### config.mk
export PLATFORM = ihp-sg13g2
export DESIGN_NAME = gray_fifo_writer
export DESIGN_NICKNAME = d
export VERILOG_FILES = /design/src/rtl/gray_fifo_writer.sv
export SDC_FILE = /design/constraint.sdc
export NUM_CORES = 1
export LEC_CHECK = 0
export ABC_CLOCK_PERIOD_IN_PS = 1600
export BUFFER_PORTS_ARGS = -buffer_cell sg13g2_buf_2
export CORE_UTILIZATION = 55
export DETAILED_ROUTE_END_ITERATION = 10
export PLACE_DENSITY = 0.79
export SLEW_MARGIN = 10
export SYNTH_ARGS = -nofsm -noshare
export SYNTH_HDL_FRONTEND = slang
export SYNTH_SLANG_ARGS = --single-unit
### constraint.sdc
create_clock -name clk -period 1.6 [get_ports clk]
set_input_delay 0.08 -clock clk [delete_from_list [all_inputs] [get_ports clk]]
set_output_delay 0.08 -clock clk [all_outputs]
set_load 0.05 [all_outputs]
### src/rtl/gray_fifo_writer.sv
// Camera-side writer for the 8-bit grayscale pixel FIFO.
// Every frame that is started always produces exactly H*W writes, so the
// downstream reader can find frame boundaries by counting bytes. A frame
// damaged by FIFO back-pressure or by an early start-of-frame is padded out
// with PAD_VALUE, and the event is recorded in a saturating error counter.
module gray_fifo_writer #(
  parameter int         H         = 640,
  parameter int         W         = 480,
  parameter logic [7:0] PAD_VALUE = 8'h00
) (
  input  logic        clk,
  input  logic        rst_n,
  input  logic        sof_i,
  input  logic        pix_valid_i,
  input  logic [7:0]  gray8_i,
  input  logic        fifo_full_i,
  output logic        fifo_wen_o,
  output logic [7:0]  fifo_wdata_o,
  output logic        frame_done_o,
  output logic        busy_o,
  output logic [15:0] err_frames_o,
  input  logic        clr_err_i
);

  localparam int                 CNT_W = $clog2(H * W);
  localparam logic [CNT_W-1:0]   LAST  = CNT_W'(H * W - 1);

  typedef enum logic [1:0] {
    S_WAIT_SOF = 2'd0,
    S_STREAM   = 2'd1,
    S_PAD      = 2'd2
  } state_t;

  state_t             r_state;
  logic [CNT_W-1:0]   r_cnt;
  logic               r_wen;
  logic [7:0]         r_wdata;
  logic               r_done;
  logic               r_busy;
  logic [15:0]        r_err;
  logic               w_err;
  logic               w_last;

  // Error counter saturates instead of wrapping.
  function automatic logic [15:0] sat_inc(input logic [15:0] v);
    return (v == 16'hFFFF) ? v : v + 16'd1;
  endfunction

  // One error per damaged frame: SOF lost to a full FIFO while idle, or the
  // STREAM->PAD transition (full and early SOF together still count once).
  assign w_err  = pix_valid_i &&
                  (((r_state == S_WAIT_SOF) && sof_i && fifo_full_i) ||
                   ((r_state == S_STREAM) && (fifo_full_i || sof_i)));
  assign w_last = (r_cnt == LAST);

  // Frame FSM with registered write port, done pulse and busy flag.
  always_ff @(posedge clk or negedge rst_n) begin
    if (!rst_n) begin
      r_state <= S_WAIT_SOF;
      r_cnt   <= '0;
      r_wen   <= 1'b0;
      r_wdata <= 8'h00;
      r_done  <= 1'b0;
      r_busy  <= 1'b0;
    end else begin
      r_wen  <= 1'b0;
      r_done <= 1'b0;
      case (r_state)
        S_WAIT_SOF: begin
          if (pix_valid_i && sof_i && !fifo_full_i) begin
            r_wen   <= 1'b1;
            r_wdata <= gray8_i;
            r_cnt   <= CNT_W'(1);
            r_state <= S_STREAM;
            r_busy  <= 1'b1;
          end
        end
        S_STREAM: begin
          if (pix_valid_i) begin
            if (fifo_full_i || sof_i) begin
              // Offending pixel is dropped; the rest of the frame is padded.
              r_state <= S_PAD;
            end else begin
              r_wen   <= 1'b1;
              r_wdata <= gray8_i;
              if (w_last) begin
                r_done  <= 1'b1;
                r_cnt   <= '0;
                r_state <= S_WAIT_SOF;
                r_busy  <= 1'b0;
              end else begin
                r_cnt <= r_cnt + CNT_W'(1);
              end
            end
          end
        end
        S_PAD: begin
          if (!fifo_full_i) begin
            r_wen   <= 1'b1;
            r_wdata <= PAD_VALUE;
            if (w_last) begin
              r_done  <= 1'b1;
              r_cnt   <= '0;
              r_state <= S_WAIT_SOF;
              r_busy  <= 1'b0;
            end else begin
              r_cnt <= r_cnt + CNT_W'(1);
            end
          end
        end
        default: begin
          r_state <= S_WAIT_SOF;
          r_cnt   <= '0;
          r_busy  <= 1'b0;
        end
      endcase
    end
  end

  // Damaged-frame counter; a clear wins over a coincident increment.
  always_ff @(posedge clk or negedge rst_n) begin
    if (!rst_n) begin
      r_err <= 16'h0000;
    end else if (clr_err_i) begin
      r_err <= 16'h0000;
    end else if (w_err) begin
      r_err <= sat_inc(r_err);
    end
  end

  assign fifo_wen_o   = r_wen;
  assign fifo_wdata_o = r_wdata;
  assign frame_done_o = r_done;
  assign busy_o       = r_busy;
  assign err_frames_o = r_err;

endmodule

==> metrics, run 1 <==
status=complete, no violations; FF-to-FF End=err_frames_o[14]; Final Setup Violations=0; crit end category=flop; CTS tree=built; initial antenna violation count=0; CTS buffer count=9; CP max FO=7; flops & latches, synth=48; worst vdd ir=9120 µV; ys flop type=dfrbpq_1; commonest cells in the netlist=dfrbpq_1, o21ai_1, a21oi_1, inv_1, nor2_1; Worst Hold Launch=gray8_i[2]; cts repair resizes=0; clk root buf=buf_4; Max Slew Vio Count=0; Antenna Violating Nets Remaining=0; initial cell density of the core=0.584; first-pass GRT wire length=13700 µm; gp weighted congestion=0.510; MaxCap Viol Count=0; Synth area leader=dfrbpq_1; max-fanout violation count=0; PD cells=around 600 nW/µm²; CTS Hold Bufs=0; Die Height=~130 µm; 1st-iter DRT viols=150; HPWL after DPL=6460 µm; GR Util All Layers=0.0749; HP Class=in2reg; vias=roughly 2300; Area Overhead vs Synth=12.3%; DRC Markers=0; setup TNS=0 ns; Core Region=between 7000 and 8000 µm²; crit path DAT=1.56 ns; synthesized area=between 4000 and 5000 µm²; nets=~370; chip width=around 130 µm; drt pass-1 iters=4; fraction of the yosys area taken by sequential cells=0.508; worst skew pair latency=between 0.2 and 0.25 ns; clk_skew=0.00581 ns; worst hold slack=0.0226 ns; Critical Path Start Type=flop; Avg Cell Area, Syn=between 15 and 20 µm²; vias per inst=about 6.4; top-area cell type share of the netlist area=0.508; r2r worst-path depth=4; I/O pin cnt=41; Synth Instances=292; Critical Path Source=err_frames_o[0]; clock sinks=48; num rows=23; GRT overflow=0; ranking of synthesized cells by area=dfrbpq_1, o21ai_1, a21oi_1, a21o_1, nand3_1; Reg clk slew, reported paths=0.05 ns; Tmin final=1.45 ns; post-CTS setup buffers=0; drt wl/cell=23.5 µm; worst slew pin tran=approximately 0.43 ns; Synth cell types=27; Crit Path Category=reg2reg; final hold vios=0; unrepaired setup endpoints after global routing=no; Worst Path Required=1.71 ns; Syn Nets=306; largest net degree at the start of global routing=9; Tapcells=0; r2r setup slk=0.15 ns; Syn. warnings=1; leading cell type by number of instances after synthesis=dfrbpq_1; max_slew headroom=0.828; Worst Hold Path EP=fifo_wdata_o[2]; Max Freq=0.690 GHz; Final Cycle Share=0.906; Static Leak=192 nW; DRT Wirelength=8280 µm; H-Tree Depth=3; hold depth=3; FF-to-FF Start=err_frames_o[0]; vias in the first global route=about 2300; clk buf depth=2; IO Port Bufs=40; ant diodes=0; die area=16100 µm²; share of post-route cells with drive strength above 1=0.145
[where the power goes]
| group | internal, mW | switching (mW) |
|---|---|---|
| logic | 0.227 | 0.496 |
| registers | 1.89 | 0.0967 |
| clock network | 0.207 | 0.246 |
| total | 2.33 | 0.838 |
[cell usage in the layout, fill, tap and decap left out, drive strengths merged]
cell type,count
a21o,12
mux2,2
nor3,14
a21oi,26
nand2,15
and4,4
and3,3
or4,1
nor2,18
o21ai,32
dfrbpq,48
inv,24
nor2b,10
and2,5
nand2b,3
buf,74
a221oi,2
or3,3
nand4,11
a22oi,4
or2,7
nand3,16
nor4,9
nand3b,3
xnor2,6
[worst max path at each step]
stage	end	slack (ns)	depth (start not counted)
finish	err_frames_o[14]	0.15	4
global route	r_state[1]	0.01	6
CTS	err_frames_o[14]	0.15	4
detailed placement	err_frames_o[14]	0.17	4
global placement	r_cnt[15]	0.25	5
floorplan	err_frames_o[10]	0.24	5
[worst max-delay path: stages (launching register included)]
cell and delay, ns:
dfrbpq_1 0.25, nand4_1 0.33, nor4_1 0.44, and4_1 0.25
nor3_1 0.04
[per-stage QoR]
stage	cells	utilization	cell area, µm²	worst slack [ns]	total power, mW
after floorplan	292	-	4630	0.242	2.51
after global routing	352	0.655	5200	0.0113	3.31
after detailed placement	343	0.639	5070	0.173	2.74
after global placement	343	0.639	5070	0.253	2.71
final	352	0.655	5200	0.151	3.16
after CTS	352	0.655	5200	0.148	3.18
[area by class of cell]
cell class              count  area [µm²]
clock buffers               9         131
flip-flops and latches     48        2350
fillers                   408        2730
multi-input cells         206        2040
repair buffers             65         544
inverters                  24         131
[routing by layer]
| layer | part of all wire | wire [µm] | vias up | global-route usage |
|---|---|---|---|---|
| Metal5 | 0.0029 | 24 | - | 0 |
| Metal4 | 0.025 | 203 | 3 | 0.000890 |
| Metal3 | 0.45 | 3700 | 49 | 0.118 |
| Metal2 | 0.53 | 4350 | 1014 | 0.189 |
| Metal1 | - | - | 1193 | - |
[flip-flops by register name, summed over array words and instances, names as in the netlist]
name,cells
busy_o,1
fifo_wen_o,1
r_state,2
err_frames_o,16
fifo_wdata_o,8
frame_done_o,1
r_cnt,19
[cells by family (layout without fill, tap and decap cells)]
kind of cell           after synthesis  count (layout)  synth area share
AND/OR/NAND/NOR                    122             122             0.252
AO/OA/AOI/OAI                       76              76             0.162
flip-flops                          48              48             0.508
buffers and inverters               38              98            0.0514
XOR/XNOR                             6               6            0.0188
multiplexers                         2               2           0.00784
Power figures use the tool's default switching activity.
==> run 2: changes to the inputs <==
Settings changed: REMOVE_ABC_BUFFERS from default to 1.
==> metrics, run 2 (synthesized netlist as in run 1, its figures left out) <==
status=complete, no violations (unchanged); CP max FO=7 (unchanged); HPWL after DPL=6120 µm (was 6460 µm); max-fanout violation count=0 (unchanged); vias per inst=6.41 (was 6.42); Static Leak=193 nW (was 192 nW); worst slew pin tran=0.415 ns (was 0.430 ns); gp weighted congestion=0.523 (was 0.510); Final Cycle Share=0.870 (was 0.906); MaxCap Viol Count=0 (unchanged); Final Setup Violations=0 (unchanged); combinational power share=0.225 (was 0.228); switching power total=0.827 mW (was 0.838 mW); Core Region=7930 µm² (unchanged); PD cells=608 nW/µm² (was 609 nW/µm²); Crit Path Category=reg2reg (unchanged); max FFs per register=19 (unchanged); most common cell after layout, fill and taps aside=dfrbpq_1 (unchanged); post-CTS setup buffers=0 (unchanged); clk root buf=buf_4 (unchanged); Cell Int Power=2.33 mW (about the same); Max Slew Vio Count=0 (unchanged); die area=16100 µm² (unchanged); initial cell density of the core=0.584 (unchanged); multi-input logic area=2040 µm² (unchanged); hold depth=3 (unchanged); max_slew headroom=0.835 (was 0.828); initial antenna violation count=0 (unchanged); clk_skew=0.00475 ns (was 0.00581 ns); Antenna Violating Nets Remaining=0 (unchanged); largest net degree at the start of global routing=9 (unchanged); Reg clk slew, reported paths=0.05 ns (about the same); worst vdd ir=10600 µV (was 9120 µV); r2r worst-path depth=4 (unchanged); drt pass-1 iters=4 (unchanged); CTS Hold Bufs=1 (was 0); Tapcells=0 (unchanged); Die Height=127 µm (unchanged); GR Util All Layers=0.0711 (was 0.0749); crit end category=flop (unchanged); setup TNS=0 ns (unchanged); Largest Register=r_cnt (unchanged); cts repair resizes=0 (unchanged); drt wl/cell=22.3 µm (was 23.5 µm); DRC Markers=0 (unchanged); DRT Wirelength=7820 µm (was 8280 µm); HP Class=in2reg (unchanged); CTS buffer count=9 (unchanged); Area Overhead vs Synth=12.2% (was 12.3%); share of post-route cells with drive strength above 1=0.146 (was 0.145); clock sinks=48 (unchanged); Fill cells=410 (was 408); worst skew pair latency=0.22 ns (was 0.23 ns); 1st-iter DRT viols=66 (was 150); vias=2245 (was 2259); Net Sw Frac=0.262 (was 0.265); chip width=127 µm (unchanged); CTS tree=built (unchanged); clk buf depth=2 (unchanged); Max Freq=0.718 GHz (was 0.690 GHz); ant diodes=0 (unchanged); Worst Path Required=1.71 ns (about the same); most frequent cells in the layout=dfrbpq_1, buf_2, o21ai_1 (unchanged); register area=2350 µm² (unchanged); final hold vios=0 (unchanged); first-pass GRT wire length=13100 µm (was 13700 µm); clock power share=0.142 (was 0.143); Tot Pwr=3.15 mW (was 3.16 mW); vias in the first global route=2254 (was 2292); unrepaired setup endpoints after global routing=no (unchanged); IO Port Bufs=40 (unchanged); num rows=23 (unchanged); Critical Path Start Type=flop (unchanged); Tmin final=1.39 ns (was 1.45 ns); crit path DAT=1.50 ns (was 1.56 ns); I/O pin cnt=41 (unchanged); H-Tree Depth=3 (unchanged); nets=366 (was 368); sequential share of power=0.633 (was 0.629); GRT overflow=0 (unchanged)
-- run 2: cell count changes in the layout (fill, tap and decap cells not counted) --
cell	delta
dlygate4sd3_1	+1
buf_1	-3
-- run 2: power groups by stage --
stage / sequential (mW) / clock, mW / combinational [mW]
after floorplan: 2.19 / 0 / 0.281
after global placement: 2.01 / 0 / 0.699
after detailed placement: 2.01 / 0 / 0.711
after CTS: 2.00 / 0.466 / 0.711
after global routing: 2.01 / 0.509 / 0.776
final: 2.00 / 0.448 / 0.711
-- run 2: per-stage QoR --
step / hold WS (ns) / area [µm²] / instances / utilization / worst slack (ns)
2_1_floorplan: 0.133 / 4520 / 278 / - / 0.240
3_3_place_gp: 0.229 / 5040 / 340 / 0.636 / 0.247
3_5_place_dp: 0.226 / 5040 / 340 / 0.636 / 0.230
4_1_cts: 0.0150 / 5190 / 350 / 0.655 / 0.208
5_1_grt: 0.00928 / 5190 / 350 / 0.655 / 0.0373
6_report: 0.0250 / 5190 / 350 / 0.655 / 0.208
-- run 2: area by class of cell --
cell class / count / share of cell area
repair buffers: 63 / 0.104
clock buffers: 9 / 0.0252
inverters: 24 / 0.0252
multi-input cells: 206 / 0.393
flip-flops and latches: 48 / 0.453
-- run 2: critical path: stages (launching register included) --
cell,delay (ns)
dfrbpq_1,0.25
nand4_1,0.32
nor4_1,0.43
and4_1,0.24
nor3_1,0.03
-- run 2: final timing paths --
kind / slack [ns] / start / to
setup / recovery: 0.21 / err_frames_o[0] / err_frames_o[14]
hold / removal: 0.02 / gray8_i[5] / fifo_wdata_o[5]
setup reg to reg: 0.21 / err_frames_o[0] / err_frames_o[14]
hold reg to reg: 0.29 / r_state[1] / r_state[0]
max in group asynchronous: 0.97 / rst_n / r_cnt[11]
min in group asynchronous: 0.08 / rst_n / fifo_wdata_o[5]
-- run 2: per-layer routing --
layer	global-route usage	wire length [µm]	vias to the layer above
Metal1	-	-	1193
Metal2	0.180	4000	1006
Metal3	0.113	3580	44
Metal4	0	233	2
Metal5	0	2	-
==> run 3: changes to the inputs <==
--- a/config.mk
+++ b/config.mk
@@ -10,7 +10,7 @@
 export CORE_UTILIZATION = 55
 export DETAILED_ROUTE_END_ITERATION = 10
-export PLACE_DENSITY = 0.79
+export PLACE_DENSITY = 0.77
 export REMOVE_ABC_BUFFERS = 1
-export SLEW_MARGIN = 10
+export SLEW_MARGIN = 25
 export SYNTH_ARGS = -nofsm -noshare
 export SYNTH_HDL_FRONTEND = slang
==> constraint.sdc (replaced) <==
create_clock -name clk -period 1.6 [get_ports clk]
set_input_delay 0.32 -clock clk [delete_from_list [all_inputs] [get_ports clk]]
set_output_delay 0.32 -clock clk [all_outputs]
set_load 0.05 [all_outputs]
==> metrics, run 3 (synthesized netlist as in run 1, its figures left out) <==
post-CTS setup buffers=0 (unchanged); Reg clk slew, reported paths=0.04 ns (was 0.05 ns); CP cell instances=nand4_1 -> buf_1 -> nor4_1 -> a21oi_1 -> nor3_1 (was nand4_1 -> nor4_1 -> and4_1 -> nor3_1); crit path DAT=1.50 ns (about the same); 1st-iter DRT viols=73 (was 66); HPWL after DPL=6180 µm (was 6120 µm); Tapcells=0 (unchanged); Metal3 Routed Length=3890 µm (was 3580 µm); first-pass GRT wire length=13300 µm (was 13100 µm); Final Setup Violations=0 (unchanged); setup TNS=0 ns (unchanged); Area Overhead vs Synth=13.5% (was 12.2%); worst slew pin tran=0.372 ns (was 0.415 ns); DRC Markers=0 (unchanged); clk root buf=buf_4 (unchanged); largest net degree at the start of global routing=9 (unchanged); Crit Path Category=reg2reg (unchanged); Worst Path Required=1.68 ns (was 1.71 ns); crit end category=flop (unchanged); nets=375 (was 366); Critical Path Source=err_frames_o[0] (unchanged); Die Height=127 µm (unchanged); max_slew headroom=0.852 (was 0.835); Final Cycle Share=0.888 (was 0.870); chip width=127 µm (unchanged); gp weighted congestion=0.535 (was 0.523); GRT overflow=0 (unchanged); placed cells=350 (was 340); clk buf depth=2 (unchanged); Worst Hold Launch=clr_err_i (was gray8_i[5]); vias per inst=6.30 (was 6.41); crit path to=err_frames_o[14] (unchanged); most common cell after layout, fill and taps aside=dfrbpq_1 (unchanged); HP Class=in2reg (unchanged); CTS Hold Bufs=0 (was 1); ant diodes=0 (unchanged); Max Slew Vio Count=0 (unchanged); worst vdd ir=9090 µV (was 10600 µV); share of post-route cells with drive strength above 1=0.150 (was 0.146); worst skew pair latency=0.23 ns (was 0.22 ns); GR Util All Layers=0.0734 (was 0.0711); CP max FO=7 (unchanged); Antenna Violating Nets Remaining=0 (unchanged); vias in the first global route=2369 (was 2254); I/O pin cnt=41 (unchanged); drt pass-1 iters=4 (unchanged); initial antenna violation count=0 (unchanged); slowest stage delay, CP=0.33 ns (was 0.43 ns); max-fanout violation count=0 (unchanged); CTS tree=built (unchanged); H-Tree Depth=3 (unchanged); vias=2260 (was 2245); FF-to-FF End=err_frames_o[14] (unchanged); WL Metal2=3990 µm (was 4000 µm); clock sinks=48 (unchanged); WL Metal4=116 µm (was 233 µm); unrepaired setup endpoints after global routing=no (unchanged); final hold vios=0 (unchanged); max FFs per register=19 (unchanged); num rows=23 (unchanged); r2r worst-path depth=5 (was 4); MaxCap Viol Count=0 (unchanged); DRT Wirelength=7990 µm (was 7820 µm); FF-to-FF Start=err_frames_o[0] (unchanged); die area=16100 µm² (unchanged); CP max-delay cell=nor4_1 (unchanged); CTS buffer count=9 (unchanged); Critical Path Start Type=flop (unchanged); Tmin final=1.42 ns (was 1.39 ns); Static Leak=194 nW (was 193 nW); drt wl/cell=22.3 µm (about the same); initial cell density of the core=0.584 (unchanged); IO Port Bufs=40 (unchanged); most frequent cells in the layout=dfrbpq_1, buf_2, o21ai_1 (unchanged); Highest Signal Layer=Metal4 (was Metal5); clk_skew=0.00537 ns (was 0.00475 ns); Non-Filler Instances=359 (was 350); PD cells=604 nW/µm² (was 608 nW/µm²); Core Region=7930 µm² (unchanged); Max Freq=0.704 GHz (was 0.718 GHz); Fill cells=376 (was 410); cts repair resizes=0 (unchanged); r2r setup slk=0.18 ns (was 0.21 ns); status=complete, no violations (unchanged); Largest Register=r_cnt (unchanged)
## run 3: final cells by class
class	instances	area, µm²	share of cell area
inverters	24	131	0.0249
multi-input cells	206	2040	0.388
flip-flops and latches	48	2350	0.448
repair buffers	72	601	0.114
clock buffers	9	131	0.0249
## run 3: worst min path at each step
stage | depth (start not counted) | slack [ns] | to
CTS | 2 | 0.22 | err_frames_o[7]
floorplan | 2 | 0.29 | r_cnt[9]
global placement | 2 | 0.28 | fifo_wdata_o[6]
global route | 2 | 0.22 | err_frames_o[7]
detailed placement | 2 | 0.28 | fifo_wdata_o[3]
finish | 2 | 0.23 | err_frames_o[7]
## run 3: worst max-delay path: cells and delay by family (launching register included)
family          cells  cell delay, ns
compound gates      1            0.17
simple gates        3            0.72
flops               1            0.25
buf+inv             1            0.14
## run 3: per-layer routing
metal   track usage  up-vias
Metal5            0        -
Metal1            -     1204
Metal2        0.176     1023
Metal3        0.124       33
Metal4            0        0
## run 3: where the power goes
part           internal (mW)  switching (mW)
logic                  0.232           0.482
clock network          0.207           0.248
registers               1.89           0.110
total                   2.33           0.839
## run 3: metrics by stage
step           total power [mW]  setup slack [ns]  utilization  hold slack [ns]  area [µm²]
6_report                   3.17             0.180        0.662            0.234        5250
5_1_grt                    3.31            0.0224        0.662            0.216        5250
4_1_cts                    3.19             0.197        0.662            0.224        5250
3_5_place_dp               2.74             0.126        0.646            0.285        5120
3_3_place_gp               2.72             0.178        0.646            0.282        5120
2_1_floorplan              2.47             0.240            -            0.290        4520
